$ cat src/rtl/gemm_pkg.sv
// Shared definitions for the GEMM command parser: header layout, opcode table,
// payload structs and the parser state encoding.
package gemm_pkg;

    localparam int unsigned HDR_OP_LSB  = 0;
    localparam int unsigned HDR_ID_LSB  = 8;
    localparam int unsigned HDR_LEN_LSB = 16;
    localparam int unsigned HDR_FLD_W   = 8;

    localparam logic [7:0] OP_FETCH     = 8'hF0;
    localparam logic [7:0] OP_DISP      = 8'hF1;
    localparam logic [7:0] OP_TILE      = 8'hF2;
    localparam logic [7:0] OP_WAIT_DISP = 8'hF3;
    localparam logic [7:0] OP_WAIT_TILE = 8'hF4;

    typedef struct packed {
        logic [31:0] dst_addr;
        logic [31:0] src_addr;
    } fetch_pay_t;

    typedef struct packed {
        logic [31:0] disp_cfg;
    } disp_pay_t;

    typedef struct packed {
        logic [31:0] k_dim;
        logic [31:0] n_dim;
        logic [31:0] m_dim;
    } tile_pay_t;

    typedef struct packed {
        logic [31:0] disp_tag;
    } wait_disp_pay_t;

    typedef struct packed {
        logic [31:0] tile_tag;
    } wait_tile_pay_t;

    localparam int unsigned FETCH_BYTES     = $bits(fetch_pay_t) / 8;
    localparam int unsigned DISP_BYTES      = $bits(disp_pay_t) / 8;
    localparam int unsigned TILE_BYTES      = $bits(tile_pay_t) / 8;
    localparam int unsigned WAIT_DISP_BYTES = $bits(wait_disp_pay_t) / 8;
    localparam int unsigned WAIT_TILE_BYTES = $bits(wait_tile_pay_t) / 8;

    typedef enum logic [1:0] {S_HDR, S_PAY, S_SKIP, S_OUT} parser_state_t;

    function automatic int unsigned bytes_to_words(input int unsigned nbytes,
                                                   input int unsigned word_w);
        return (nbytes + word_w / 8 - 1) / (word_w / 8);
    endfunction

    function automatic logic op_known(input logic [7:0] op);
        return (op == OP_FETCH) || (op == OP_DISP) || (op == OP_TILE) ||
               (op == OP_WAIT_DISP) || (op == OP_WAIT_TILE);
    endfunction

    // Zero for unknown opcodes; callers check op_known first.
    function automatic int unsigned exp_words(input logic [7:0] op, input int unsigned word_w);
        case (op)
            OP_FETCH:     return bytes_to_words(FETCH_BYTES, word_w);
            OP_DISP:      return bytes_to_words(DISP_BYTES, word_w);
            OP_TILE:      return bytes_to_words(TILE_BYTES, word_w);
            OP_WAIT_DISP: return bytes_to_words(WAIT_DISP_BYTES, word_w);
            OP_WAIT_TILE: return bytes_to_words(WAIT_TILE_BYTES, word_w);
            default:      return 0;
        endcase
    endfunction

    function automatic int unsigned max_exp_words(input int unsigned word_w);
        int unsigned m;
        m = exp_words(OP_FETCH, word_w);
        if (exp_words(OP_DISP, word_w) > m)      m = exp_words(OP_DISP, word_w);
        if (exp_words(OP_TILE, word_w) > m)      m = exp_words(OP_TILE, word_w);
        if (exp_words(OP_WAIT_DISP, word_w) > m) m = exp_words(OP_WAIT_DISP, word_w);
        if (exp_words(OP_WAIT_TILE, word_w) > m) m = exp_words(OP_WAIT_TILE, word_w);
        return m;
    endfunction

endpackage

$ cat src/rtl/gemm_cmd_parser.sv
// Command-stream parser: assembles header + payload words, validates opcode and
// length, skips malformed commands and presents decoded commands on valid/ready.
module gemm_cmd_parser
    import gemm_pkg::*;
#(
    parameter int unsigned WORD_W        = 32,
    parameter int unsigned MAX_PAY_WORDS = 3,
    parameter int unsigned CNT_W         = 16
) (
    input  logic                            i_clk,
    input  logic                            i_reset_n,
    input  logic [WORD_W-1:0]               i_word_data,
    input  logic                            i_word_valid,
    output logic                            o_word_ready,
    output logic                            o_cmd_valid,
    input  logic                            i_cmd_ready,
    output logic [7:0]                      o_cmd_op,
    output logic [7:0]                      o_cmd_id,
    output logic [MAX_PAY_WORDS*WORD_W-1:0] o_cmd_payload,
    output logic                            o_err_unknown_op,
    output logic                            o_err_len,
    input  logic                            i_err_clear,
    output logic [CNT_W-1:0]                o_cmd_count,
    output logic [CNT_W-1:0]                o_err_count
);

    localparam int unsigned PAY_W = MAX_PAY_WORDS * WORD_W;
    localparam int unsigned IDX_W = $clog2(MAX_PAY_WORDS + 1);

    if (!(WORD_W == 32 || WORD_W == 64)) begin : g_bad_word_w
        $error("gemm_cmd_parser: WORD_W must be 32 or 64");
    end
    if (MAX_PAY_WORDS < max_exp_words(WORD_W)) begin : g_bad_depth
        $error("gemm_cmd_parser: MAX_PAY_WORDS too small for the opcode table");
    end

    parser_state_t     state_q, state_d;
    logic [7:0]        op_q, op_d;
    logic [7:0]        id_q, id_d;
    logic [PAY_W-1:0]  pay_q, pay_d;
    logic [IDX_W-1:0]  idx_q, idx_d;
    logic [7:0]        skip_q, skip_d;
    logic              unk_q, unk_d;
    logic              len_q, len_d;
    logic [CNT_W-1:0]  cmd_cnt_q, cmd_cnt_d;
    logic [CNT_W-1:0]  err_cnt_q, err_cnt_d;

    logic [7:0]  hdr_op, hdr_id, hdr_len;
    logic [31:0] hdr_words;
    logic        word_fire;
    logic        set_unk, set_len, err_inc;

    assign hdr_op    = i_word_data[HDR_OP_LSB +: HDR_FLD_W];
    assign hdr_id    = i_word_data[HDR_ID_LSB +: HDR_FLD_W];
    assign hdr_len   = i_word_data[HDR_LEN_LSB +: HDR_FLD_W];
    assign hdr_words = bytes_to_words(32'(hdr_len), WORD_W);

    assign o_word_ready = (state_q != S_OUT);
    assign word_fire    = i_word_valid && o_word_ready;

    always_comb begin
        state_d   = state_q;
        op_d      = op_q;
        id_d      = id_q;
        pay_d     = pay_q;
        idx_d     = idx_q;
        skip_d    = skip_q;
        cmd_cnt_d = cmd_cnt_q;
        set_unk   = 1'b0;
        set_len   = 1'b0;
        err_inc   = 1'b0;

        case (state_q)
            S_HDR: begin
                if (word_fire) begin
                    op_d  = hdr_op;
                    id_d  = hdr_id;
                    pay_d = '0;
                    idx_d = '0;
                    if (!op_known(hdr_op)) begin
                        set_unk = 1'b1;
                    end else if (hdr_words != exp_words(hdr_op, WORD_W)) begin
                        set_len = 1'b1;
                    end
                    if (set_unk || set_len) begin
                        // Zero-length malformed headers have nothing to skip.
                        if (hdr_words == 32'd0) begin
                            err_inc = 1'b1;
                        end else begin
                            state_d = S_SKIP;
                            skip_d  = 8'(hdr_words);
                        end
                    end else begin
                        state_d = S_PAY;
                    end
                end
            end
            S_PAY: begin
                if (word_fire) begin
                    for (int unsigned k = 0; k < MAX_PAY_WORDS; k++) begin
                        if (32'(idx_q) == k) begin
                            pay_d[k*WORD_W +: WORD_W] = i_word_data;
                        end
                    end
                    idx_d = idx_q + 1'b1;
                    if (32'(idx_q) + 32'd1 == exp_words(op_q, WORD_W)) begin
                        state_d = S_OUT;
                    end
                end
            end
            S_SKIP: begin
                if (word_fire) begin
                    skip_d = skip_q - 8'd1;
                    if (skip_q == 8'd1) begin
                        err_inc = 1'b1;
                        state_d = S_HDR;
                    end
                end
            end
            S_OUT: begin
                if (i_cmd_ready) begin
                    state_d   = S_HDR;
                    cmd_cnt_d = cmd_cnt_q + 1'b1;
                end
            end
            default: state_d = S_HDR;
        endcase

        // A new error in the clearing cycle survives the clear.
        unk_d = set_unk | (unk_q & ~i_err_clear);
        len_d = set_len | (len_q & ~i_err_clear);
        if (i_err_clear) begin
            err_cnt_d = err_inc ? CNT_W'(1) : '0;
        end else if (err_inc && (err_cnt_q != '1)) begin
            err_cnt_d = err_cnt_q + 1'b1;
        end else begin
            err_cnt_d = err_cnt_q;
        end
    end

    always_ff @(posedge i_clk or negedge i_reset_n) begin
        if (!i_reset_n) begin
            state_q   <= S_HDR;
            op_q      <= '0;
            id_q      <= '0;
            pay_q     <= '0;
            idx_q     <= '0;
            skip_q    <= '0;
            unk_q     <= 1'b0;
            len_q     <= 1'b0;
            cmd_cnt_q <= '0;
            err_cnt_q <= '0;
        end else begin
            state_q   <= state_d;
            op_q      <= op_d;
            id_q      <= id_d;
            pay_q     <= pay_d;
            idx_q     <= idx_d;
            skip_q    <= skip_d;
            unk_q     <= unk_d;
            len_q     <= len_d;
            cmd_cnt_q <= cmd_cnt_d;
            err_cnt_q <= err_cnt_d;
        end
    end

    assign o_cmd_valid      = (state_q == S_OUT);
    assign o_cmd_op         = op_q;
    assign o_cmd_id         = id_q;
    assign o_cmd_payload    = pay_q;
    assign o_err_unknown_op = unk_q;
    assign o_err_len        = len_q;
    assign o_cmd_count      = cmd_cnt_q;
    assign o_err_count      = err_cnt_q;

endmodule
$ cat config.mk
export PLATFORM = asap7
export DESIGN_NAME = gemm_cmd_parser
export DESIGN_NICKNAME = d
export VERILOG_FILES = /design/src/rtl/gemm_pkg.sv /design/src/rtl/gemm_cmd_parser.sv
export SDC_FILE = /design/constraint.sdc
export NUM_CORES = 1
export LEC_CHECK = 0
export BUFFER_PORTS_ARGS = -buffer_cell BUFx2_ASAP7_75t_R
export CORE_AREA = 1 1 16.9 23.4
export CORNER = BC
export CTS_BUF_LIST = BUFx4_ASAP7_75t_R BUFx8_ASAP7_75t_R BUFx16f_ASAP7_75t_R
export DETAILED_ROUTE_END_ITERATION = 8
export DIE_AREA = 0 0 17.9 24.4
export PLACE_DENSITY = 0.61
export RECOVER_POWER = 50
export SYNTH_ARGS = -nofsm -noshare
export SYNTH_HDL_FRONTEND = slang
export SYNTH_SLANG_ARGS = --single-unit
$ cat constraint.sdc
# times in ps, capacitances in fF
create_clock -name i_clk -period 580 [get_ports i_clk]
set_input_delay 116 -clock i_clk [delete_from_list [all_inputs] [get_ports i_clk]]
set_output_delay 116 -clock i_clk [all_outputs]
set_load 0.5 [all_outputs]
======== Yosys cells after proc, flatten, opt, wreduce, memory -nomap -nowiden ========
Index checks and enable logic that the tools add are counted.
storage, ports and cells
  flip-flop bits (word level) ............. 158
  input port bits ......................... 37
operators by class
  muxes and demuxes ....................... 50
  equality and inequality tests ........... 32
  add/sub/neg operators ................... 7
  bitwise gates (word level) .............. 5
  reductions and logical operators ........ 23
operators by type and width
  kind                                                                    count
  32-bit 2-to-1 mux                                                       8
  96-bit 2-to-1 mux                                                       2
  96-bit one-hot mux with 2 select lines                                  1
  8-bit equality test (second input constant)                             10
  16-bit by 1-bit adder with 16-bit output (second input constant)        2
  3-bit by 32-bit equality test with 1-bit output                         1
  32-bit zero test                                                        1
  16-bit 2-to-1 mux                                                       2
  8-bit 2-to-1 mux                                                        4
  30-bit by 32-bit != test with 1-bit output                              1
  2-bit != test (second input constant)                                   11
  2-bit 2-to-1 mux                                                        10
  1-bit 2-to-1 mux                                                        17
  16-bit != test (second input constant)                                  1
  8-bit one-hot mux with 2 select lines                                   1
  2-bit one-hot mux with 3 select lines                                   2
  4-bit AND reduction                                                     3
  9-bit by 1-bit subtractor with 10-bit output (second input constant)    1
  8-bit by 3-bit adder with 9-bit output (second input constant)          1
  8-bit by 1-bit equality test with 1-bit output (second input constant)  1
  2-bit one-hot mux with 4 select lines                                   1
  8-bit by 1-bit subtractor with 8-bit output (second input constant)     1
  7-bit AND reduction                                                     1
  2-bit equality test (second input constant)                             3
  18 further kinds                                                        31

======== Depth between registers and ports, before layout ========
Gate-level depths: netlist of run 1.
  depth in word-level cells ............... 20
  depth in mapped cells ................... 9

======== Worst setup path before layout of run 1 ========
No wires, ideal clock.
  kind .................................... input -> register
  from .................................... in i_word_data[19]
  to ...................................... reg err_cnt_q[10], in the netlist o_err_count[10]
  setup time .............................. 14.6 ps
  stages .................................. 9
  arrival ................................. 313.1 ps
  buffers on the path ..................... 2
  path slack .............................. 252.2 ps
  required time ........................... 565.4 ps
  cells stage by stage .................... BUFx2 OR4x1 AOI211x1 AO21x1 OA211x2 BUFx2 AND5x1 XNOR2x2 AND2x2
on the way
  longest elaborated chain between the ends .. 13
ends and longest elaborated chain
  what                                              line                    source
  from (decl)                                       gemm_cmd_parser.sv:12   input logic [WORD_W-1:0] i_word_data,
  8-bit by 3-bit adder with 9-bit output (*)        gemm_pkg.sv:49          return (nbytes + word_w / 8 - 1) / (word_w / 8);
  9-bit by 1-bit subtractor with 10-bit output (*)  gemm_pkg.sv:49
  30-bit by 32-bit != test with 1-bit output        gemm_cmd_parser.sv:82   end else if (hdr_words != exp_words(hdr_op, WORD_W)) begin
  1-bit 2-to-1 mux                                  gemm_cmd_parser.sv:82
  1-bit 2-to-1 mux                                  gemm_cmd_parser.sv:80   if (!op_known(hdr_op)) begin
  1-bit 2-to-1 mux                                  gemm_cmd_parser.sv:75   if (word_fire) begin
  1-bit 2-to-1 mux                                  gemm_cmd_parser.sv:73   case (state_q)
  1-bit logical OR                                  gemm_cmd_parser.sv:85   if (set_unk || set_len) begin
  1-bit 2-to-1 mux (*)                              gemm_cmd_parser.sv:85
  1-bit 2-to-1 mux (*)                              gemm_cmd_parser.sv:75
  1-bit one-hot mux with 2 select lines (*)         gemm_cmd_parser.sv:73
  1-bit logical AND (*)                             gemm_cmd_parser.sv:134  end else if (err_inc && (err_cnt_q != '1)) begin
  2-bit nonzero test (no source line) (*)           n/a
  to (signal assigned)                              gemm_cmd_parser.sv:163  err_cnt_q <= err_cnt_d;
  to (decl)                                         gemm_cmd_parser.sv:46   logic [CNT_W-1:0] err_cnt_q, err_cnt_d;
Mark *: on every way between the ends. The rest lies on a longest branch, timed or not. The select of a mux whose other input is x is not followed.
A chain may end at the register's enable or synchronous reset.

======== Final worst setup path of run 1 ========
  from .................................... reg state_q[1]
  to ...................................... reg pay_q[63], in the netlist o_cmd_payload[63]
on the way
  longest elaborated chain between the ends .. 4
ends and longest elaborated chain
  what                                  line                    source
  from (decl)                           gemm_cmd_parser.sv:37   parser_state_t state_q, state_d;
  from (signal assigned)                gemm_cmd_parser.sv:154  state_q <= state_d;
  2-bit != test                         gemm_cmd_parser.sv:58   assign o_word_ready = (state_q != S_OUT);
  1-bit logical AND                     gemm_cmd_parser.sv:59   assign word_fire = i_word_valid && o_word_ready;
  2-bit != test (no source line)        n/a
  4-bit AND reduction (no source line)  n/a
  to (signal assigned)                  gemm_cmd_parser.sv:157  pay_q <= pay_d;
  to (decl)                             gemm_cmd_parser.sv:40   logic [PAY_W-1:0] pay_q, pay_d;
Parallel ways exist; a longest one is shown, timed or not.

==> results of run 1 <==
per-stage QoR:
step	worst slack, ps	std cells
final	165	1323
after global routing	154	1323
after CTS	254	1323
after detailed placement	224	1291
after global placement	225	1291
after floorplan	252	979
synth_stat cells, types with 7 or more instances:
library cell and n:
OR5x1 7, BUFx2 38, OAI21x1 9, OR4x1 7, NOR2x1 127, OA211x2 7
OA21x2 13, AO21x1 131, XNOR2x2 27, INVx1 163, DFFASRHQNx1 158, AND3x1 53
OR3x1 13, AND2x2 17, NAND2x1 17
sequential cells by signal, summed over array words and instances, names as in the netlist:
signal,cells
skip_q,8
state_q,2
o_cmd_op,8
o_err_unknown_op,1
idx_q,2
o_cmd_payload,96
o_err_count,16
o_cmd_id,8
o_cmd_count,16
o_err_len,1
report_power, final:
part | leakage [nW] | switching, mW | internal (mW)
logic | 46.4 | 0.199 | 0.136
registers | 16.4 | 0.0454 | 0.331
clock network | 6.59 | 0.191 | 0.299
layer usage:
layer	global-route usage (%)	part of all wire, %	up-vias
M1	-	-	3079
M2	15.6	37	4540
M3	15.8	51	420
M4	2.47	7.6	127
M5	2.68	4.5	0
M6	0	0	0
M7	0	0	-
cells in the final DEF, fill, tap and decap left out, types with 13 or more instances in the layout:
cell type	instances
XNOR2x2	27
BUFx2	187
INVx1	163
AND3x1	52
TIEHIx1	158
AND2x2	17
BUFx16f	16
DFFASRHQNx1	158
NAND2x1	17
OR3x1	13
NOR2x1	128
OA21x2	13
AO21x1	131
worst max-delay path, delay by kind of cell (launching register included):
kind	cells	cell delay (ps)
flops	1	38
compound gates	1	23
buf+inv	1	65
simple gates	2	191
area by class of cell:
class                           instances  area [um2]  area share, %
Sequential cell                       158        59.9           41.6
Multi-Input combinational cell        459        44.5           30.9
Timing Repair Buffer                  188        13.7           9.52
Inverter                              164        7.22           5.01
Tie cell                              158        6.91           4.80
Clock buffer                           21        5.86           4.07
Tap cell                              164        4.78           3.32
Clock inverter                         11        1.21          0.840
cell families after synthesis:
| kind of cell | Yosys count | synth area share [%] |
|---|---|---|
| xor+xnor | 30 | 4.21 |
| buf+inv | 204 | 8.94 |
| compound gates | 175 | 14.7 |
| simple gates | 254 | 19.9 |
| flops | 158 | 52.2 |
| other cells | 1 | 0.0381 |
final timing paths:
kind | slack (ps) | from | endpoint | depth (start not counted)
hold reg to reg | 40 | o_cmd_count[15]$_DFFE_PN0P_ | o_cmd_count[15]$_DFFE_PN0P_ | 1
hold / removal | 40 | o_cmd_count[15]$_DFFE_PN0P_ | o_cmd_count[15]$_DFFE_PN0P_ | 1
max in group asynchronous | 280 | i_reset_n | o_cmd_payload[65]$_DFFE_PN0P_ | 2
setup / recovery | 165 | state_q[1]$_DFFE_PN0P_ | o_cmd_payload[63]$_DFFE_PN0P_ | 4
min in group asynchronous | 74 | i_reset_n | o_cmd_count[1]$_DFFE_PN0P_ | 1
setup reg to reg | 165 | state_q[1]$_DFFE_PN0P_ | o_cmd_payload[63]$_DFFE_PN0P_ | 4
==> impl_metrics.py, run 1 <==
metrics = {
    "layout": {
        "final_layout_size_suffix_gt1_share_pct": 25.2,
        "antennaDiodeCount": 0,
        "nNetsFinal": 1183,
        "design_area_um2": 144,
        "postLayoutCoreUtil_pct": 41.1,
        "area_growth_pct": 25.6,
        "n_fill_cell": 1831,
    },
    "power_and_ir_drop": {
        "p_leak_nw": 69.4,
        "worst_ir_drop_vdd_mv": 3.08,
        "report.power.total_mw": 1.20,
        "power_density_nw_per_um2": 8340,
    },
    "timing": {
        "tightest_slew_ps": 508,
        "rsz0062_at_grt": "false",
        "whs_ps": 40.1,
        "hold_violations": 0,
        "setup_tns_ps": 0,
        "fin_skew_ps": 5.27,
        "maxSlewHeadroom_pct": -58.8,
        "layout_min_cycle_time_ps": 415,
        "drv_slew": 179,
        "max_freq_mhz": 2410,
        "post-route-period-util_pct": 71.6,
        "setup_viol": 0,
    },
    "synth": {
        "yosysTopAreaCell": "DFFASRHQNx1",
        "synth_area_leaders": "DFFASRHQNx1 52%, AO21x1 10%, NOR2x1 9.7%",
        "ys_ff_latch": 158,
        "syn-instance-count": 822,
        "synth_area_um2": 115,
        "yosys_warnings": 1,
        "synthArstFlopShare_pct": 100,
        "synth.top_cell.area_share_pct": 52.2,
        "ys_seq_area_share_pct": 52.2,
        "avgSynthCellArea_um2": 0.140,
        "synth-main-ff-cell": "DFFASRHQNx1",
        "synth_cell_type_count": 33,
    },
    "run_status": {
        "status": "finished, violations left",
        "violations": "max-capacitance violations, max-slew violations",
    },
    "cts": {
        "clkTransAtPathRegs_ps": 11,
        "cts_setup_buffers": 0,
        "clk_latency_ps": 61,
        "clock-sinks": 158,
        "cts_max_level": 4,
        "cts-root-buf": "BUFx8",
        "cts_tree": "done",
        "hold_buffers": 0,
        "cts_resized": 0,
        "cts_inserted_buffers": 17,
        "clk_path_buf_depth": 2,
    },
    "hold_path": {
        "min_path_type": "reg2reg",
    },
    "detailed_routing": {
        "drt_pre_antenna_iters": 4,
        "wl_m2_um": 986,
        "drc": 0,
        "wl_per_cell_um": 2.01,
        "num_vias": 8166,
        "wl_m4_um": 201,
        "drt_iter0_drc": 163,
        "viasPerCell": 6.17,
        "routed-wl-m3_um": 1350,
        "routed_wl_um": 2660,
        "ant_nets": 0,
    },
    "floorplanning": {
        "coreArea_um2": 350,
        "die_area_um2": 437,
        "die_w_um": 17.9,
        "start_util_pct": 32.7,
        "io_pins": 185,
        "die_h_um": 24.4,
        "std_cell_rows": 82,
    },
    "placed_design": {
        "dpl.hpwl_um": 1940,
        "io_buffers": 184,
        "placed_area_um2": 137,
        "gp_congestion": 0.539,
    },
    "critical_path": {
        "end_kind": "flop",
        "cp_max_fo": 64,
        "cpPeakStageDelay_ps": 161,
        "worstPathCellList": "BUFx2, AND3x1, NOR2x1, AO21x1",
        "worstPathArrival_ps": 468,
        "cpMaxStageDelayCell": "AND3x1",
        "criticalPathCategory": "reg2reg",
        "worstSetupStartpointType": "flop",
        "crit_required_ps": 632,
    },
    "global_routing": {
        "grt_overflow": 0,
        "grt_max_degree": 87,
        "grt_pass1_wl_um": 4110,
        "grtUsageTotal_pct": 7.49,
        "grt_pass1_vias": 7736,
    },
    "job": {
        "drv_cap": 2,
    },
}
Note: power is estimated with default switching activity, not from simulation.
==> inputs of run 2 (changes only) <==
Clock period 580 ps to 420 ps, I/O delays scaled along.
==> run 2 against run 1 <==
  * The flow now finishes without violations
  * Total power increased by 37%
  * Combinational power rose by 40%
  * Cell area rose by 0.31%
  * Final cell count is 0.45% higher
  * Worst setup slack got worse by 75 ps
  * Critical endpoint is now o_cmd_count[15]$_DFFE_PN0P_
  * Largest power group unchanged
==> impl_metrics.py, run 2 (synthesized netlist as in run 1, its figures left out) <==
metrics = {
    "run_status": {
        "status": "finished clean",
    },
    "power_and_ir_drop": {
        "p_leak_nw": 69.8,
        "report.power.total_mw": 1.65,
        "worst_ir_drop_vdd_mv": 4.31,
        "power_density_nw_per_um2": 11400,
    },
    "critical_path": {
        "worstSetupStartpointType": "flop",
        "cpPeakStageDelay_ps": 78,
        "end_kind": "flop",
        "crit_required_ps": 465,
        "worstPathCellList": "NOR2x1, INVx4, OR5x1, OR5x1, OR3x1, OR4x1, NOR2x1, XNOR2x1",
        "cpMaxStageDelayCell": "DFFASRHQNx1",
        "worstPathArrival_ps": 375,
        "criticalPathCategory": "reg2reg",
        "cp_max_fo": 15,
    },
    "timing": {
        "setup_tns_ps": 0,
        "layout_min_cycle_time_ps": 330,
        "drv_slew": 0,
        "maxSlewHeadroom_pct": 45.0,
        "setup_viol": 0,
        "worst_slack_ps": 90.0,
        "hold_violations": 0,
        "post-route-period-util_pct": 78.6,
        "max_freq_mhz": 3030,
        "fin_skew_ps": 5.32,
        "whs_ps": 38.6,
        "tightest_slew_ps": 176,
        "rsz0062_at_grt": "false",
    },
    "placed_design": {
        "dp_slack_ps": 94.7,
        "placed_area_um2": 138,
        "dpl.hpwl_um": 1990,
        "gp_congestion": 0.546,
        "io_buffers": 184,
    },
    "cts": {
        "cts_inserted_buffers": 17,
        "clk_path_buf_depth": 2,
        "hold_buffers": 0,
        "clock-sinks": 158,
        "cts_resized": 0,
        "cts_tree": "done",
        "clkTransAtPathRegs_ps": 11,
        "cts_max_level": 4,
        "clk_latency_ps": 61,
        "cts_setup_buffers": 0,
        "cts-root-buf": "BUFx8",
    },
    "detailed_routing": {
        "ant_nets": 0,
        "routed_wl_um": 2640,
        "wl_m4_um": 202,
        "drt_iter0_drc": 118,
        "routed-wl-m3_um": 1320,
        "wl_per_cell_um": 1.99,
        "wl_m2_um": 982,
        "viasPerCell": 6.14,
        "num_vias": 8166,
        "drc": 0,
        "drt_pre_antenna_iters": 4,
        "top_layer": "M5",
    },
    "floorplanning": {
        "die_area_um2": 437,
        "io_pins": 185,
        "std_cell_rows": 82,
        "coreArea_um2": 350,
        "die_h_um": 24.4,
        "start_util_pct": 32.7,
        "die_w_um": 17.9,
    },
    "layout": {
        "final_layout_size_suffix_gt1_share_pct": 25.8,
        "antennaDiodeCount": 0,
        "final_cell_mix": "188 x BUFx2, 163 x INVx1, 158 x DFFASRHQNx1, 158 x TIEHIx1, 131 x AO21x1",
        "design_area_um2": 145,
        "nNetsFinal": 1189,
        "layout_commonest_cell": "BUFx2",
        "area_growth_pct": 26.0,
        "largest_register_ffs": 96,
    },
    "global_routing": {
        "grt_max_degree": 51,
        "grt_pass1_wl_um": 4030,
        "grtUsageTotal_pct": 7.33,
        "grt_pass1_vias": 7459,
        "grt_overflow": 0,
    },
    "job": {
        "drv_cap": 0,
    },
    "hold_path": {
        "min_path_type": "in2reg",
    },
}
[run 2: cell count changes in the layout (fill, tap and decap cells not counted), sizes merged]
cell	change
BUF	+4
INV	+2
[run 2: per-layer routing]
layer / GRT usage [%] / vias to the layer above
M7: 0 / -
M6: 0 / 0
M5: 2.99 / 0
M4: 2.41 / 120
M3: 14.9 / 423
M2: 15.7 / 4532
M1: - / 3091
[run 2: worst paths after layout]
check	from	to	slack, ps	depth (start not counted)
min in group asynchronous	i_reset_n	o_cmd_count[0]$_DFFE_PN0P_	42	1
hold reg to reg	o_cmd_count[15]$_DFFE_PN0P_	o_cmd_count[15]$_DFFE_PN0P_	40	1
max in group asynchronous	i_reset_n	o_cmd_payload[4]$_DFFE_PN0P_	241	2
setup / recovery	state_q[0]$_DFFE_PN0P_	o_cmd_count[15]$_DFFE_PN0P_	90	8
setup reg to reg	state_q[0]$_DFFE_PN0P_	o_cmd_count[15]$_DFFE_PN0P_	90	8
hold / removal	i_word_data[15]	o_cmd_id[7]$_DFFE_PN0P_	39	2
[run 2: power breakdown]
group	switching, mW	total, mW	internal, mW
logic	0.273	0.469	0.195
clock network	0.262	0.654	0.392
registers	0.0695	0.527	0.457
[run 2: cell type report]
class                           count  area [um2]
Fill cell                        1876         206
Timing Repair Buffer              194        14.4
Tie cell                          158        6.91
Tap cell                          164        4.78
Clock buffer                       19        5.51
Clock inverter                     13        1.30
Inverter                          164        7.22
Multi-Input combinational cell    459        44.5
Sequential cell                   158        59.9
[run 2: worst max-delay path, delay by kind of cell, from the launching register on]
| kind | cells | cell delay (ps) |
|---|---|---|
| xor+xnor | 1 | 16 |
| simple gates | 6 | 206 |
| buf+inv | 1 | 9 |
| flops | 1 | 78 |
[run 2: metrics by stage]
stage,util (%),instances
CTS,41.3,1329
floorplan,-,979
detailed placement,39.4,1297
global placement,39.4,1297
global route,41.3,1329
finish,41.3,1329
==> inputs of run 3 (changes only) <==
Settings changed: PLACE_DENSITY 0.61 to 0.63.
Clock period 420 ps to 265 ps, I/O delays scaled along.
==> run 3 against run 2 <==
  * Total power rose by 64%
  * Core utilization rose by 1.2 points
  * Sequential power rose by 55%
  * Worst hold slack got worse by 32 ps
  * Critical path depth fell by 1
  * Via count rose by 3.2%
  * Highest routed layer unchanged
==> impl_metrics.py, run 3 (synthesized netlist as in run 1, its figures left out) <==
metrics = {
    "layout": {
        "n_fill_cell": 1799,
        "postLayoutCoreUtil_pct": 42.5,
        "final_cell_mix": "195 x BUFx2, 164 x INVx1, 158 x DFFASRHQNx1, 158 x TIEHIx1, 131 x AO21x1",
        "area_growth_pct": 29.7,
        "layout_commonest_cell": "BUFx2",
        "nNetsFinal": 1227,
        "largest_register_ffs": 96,
        "antennaDiodeCount": 0,
        "final_layout_size_suffix_gt1_share_pct": 28.3,
    },
    "critical_path": {
        "worstPathArrival_ps": 305,
        "end_kind": "flop",
        "endpoint": "o_err_count[10]$_DFFE_PN0P_",
        "startpoint": "o_err_count[4]$_DFFE_PN0P_",
        "worstRegToRegCells": 7,
        "ff2ff_setup_slack_ps": 5,
        "worstSetupStartpointType": "flop",
        "r2r-end": "o_err_count[10]$_DFFE_PN0P_",
        "criticalPathCategory": "reg2reg",
        "crit_required_ps": 310,
        "cp_max_fo": 8,
        "r2r-start": "o_err_count[4]$_DFFE_PN0P_",
    },
    "timing": {
        "layout_min_cycle_time_ps": 260,
        "hold_violations": 0,
        "max_freq_mhz": 3850,
        "whs_ps": 6.55,
        "setup_viol": 0,
        "drv_slew": 0,
        "rsz0062_at_grt": "true",
        "tightest_slew_ps": 110,
        "fin_skew_ps": 5.86,
        "maxSlewHeadroom_pct": 65.7,
        "post-route-period-util_pct": 98.0,
    },
    "detailed_routing": {
        "viasPerCell": 6.17,
        "drc": 0,
        "drt_iter0_drc": 158,
        "ant_nets": 0,
        "wl_per_cell_um": 1.98,
        "routed_wl_um": 2710,
        "num_vias": 8428,
        "drt_pre_antenna_iters": 5,
    },
    "floorplanning": {
        "die_h_um": 24.4,
        "coreArea_um2": 350,
        "die_w_um": 17.9,
        "start_util_pct": 32.7,
        "std_cell_rows": 82,
        "io_pins": 185,
        "die_area_um2": 437,
    },
    "cts": {
        "clock-sinks": 158,
        "clk_path_buf_depth": 2,
        "cts_setup_buffers": 0,
        "cts_inserted_buffers": 17,
        "cts_max_level": 4,
        "cts_tree": "done",
        "cts-root-buf": "BUFx8",
        "clk_latency_ps": 62,
        "clkTransAtPathRegs_ps": 11,
    },
    "placed_design": {
        "dpl.hpwl_um": 2080,
        "io_buffers": 184,
        "gp_congestion": 0.560,
    },
    "global_routing": {
        "grt_overflow": 0,
        "grtUsageTotal_pct": 7.54,
        "grt_pass1_vias": 7838,
        "grt_max_degree": 39,
        "grt_pass1_wl_um": 4140,
    },
    "job": {
        "drv_cap": 0,
    },
    "power_and_ir_drop": {
        "worst_ir_drop_vdd_mv": 9.83,
        "p_leak_nw": 73.9,
        "power_density_nw_per_um2": 18100,
    },
    "run_status": {
        "status": "finished clean",
    },
    "hold_path": {
        "min_path_type": "in2reg",
    },
}
## run 3: cell types whose count changed in the layout (fill, tap and decap cells not counted), sizes merged
cell / before / now
BUF: 213 / 251
CKINVDC: 1 / 3
INV: 176 / 174
## run 3: how the worst min path moves through the flow
| stage | from | end | slack [ps] | cells after the start |
|---|---|---|---|---|
| 6_report | i_word_data[8] | o_cmd_id[0]$_DFFE_PN0P_ | 7 | 2 |
| 5_1_grt | i_word_data[8] | o_cmd_id[0]$_DFFE_PN0P_ | 3 | 2 |
| 4_1_cts | i_word_data[8] | o_cmd_id[0]$_DFFE_PN0P_ | 2 | 2 |
| 3_5_place_dp | o_cmd_count[15]$_DFFE_PN0P_ | o_cmd_count[15]$_DFFE_PN0P_ | 41 | 1 |
| 3_3_place_gp | o_cmd_count[15]$_DFFE_PN0P_ | o_cmd_count[15]$_DFFE_PN0P_ | 40 | 1 |
| 2_1_floorplan | i_reset_n | idx_q[0]$_DFFE_PN0P_ | 36 | 0 |
## run 3: worst max-delay path, cell delays in order (launching register included)
cell and delay, ps:
DFFASRHQNx1 42, OR5x1 38, OR5x1 33, OR4x1 33
OA211x2 37, AND5x2 25, XNOR2x2 21, AND2x2 14
## run 3: through the flow
step / cell area [um2] / worst slack (ps) / cells / TNS (ps) / power [mW]
floorplan: 122 / 1.84 / 979 / 0 / 1.44
global placement: 141 / 0.813 / 1334 / 0 / 1.64
detailed placement: 141 / -0.307 / 1334 / -0.307 / 1.64
CTS: 149 / 3.78 / 1367 / 0 / 2.72
global route: 149 / -0.559 / 1367 / -0.559 / 2.79
finish: 149 / 5.33 / 1367 / 0 / 2.70
## run 3: layout make-up
type,count,area (um2),share of cell area [%]
sequential,158,59.9,40.3
multi-input combinational,459,44.8,30.1
timing repair buffer,232,17.7,11.9
inverter,164,7.17,4.82
tie,158,6.91,4.65
clock buffer,19,5.58,3.75
tap,164,4.78,3.22
clock inverter,13,1.90,1.27
## run 3: timing repair
| action | CTS | global route |
|---|---|---|
| gates cloned | 0 | 0 |
| resized for setup | 2 | 0 |
| setup endpoints to repair | 2 | 4 |
| pin swaps | 3 | 1 |
| hold buffers | 1 | 0 |
| hold endpoints to repair | 6 | 0 |
## run 3: layer usage
| layer | global-route usage (%) | wire [um] |
|---|---|---|
| M7 | 0 | 0 |
| M6 | 0 | 0 |
| M5 | 2.69 | 121 |
| M4 | 2.62 | 239 |
| M3 | 15.8 | 1380 |
| M2 | 15.7 | 968 |
## run 3: report_power, final
group          internal [mW]  switching (mW)  total [mW]  leakage (nW)
combinational          0.339           0.468       0.807          50.9
sequential             0.724          0.0926       0.816          16.4
clock                  0.636           0.438        1.07          6.59
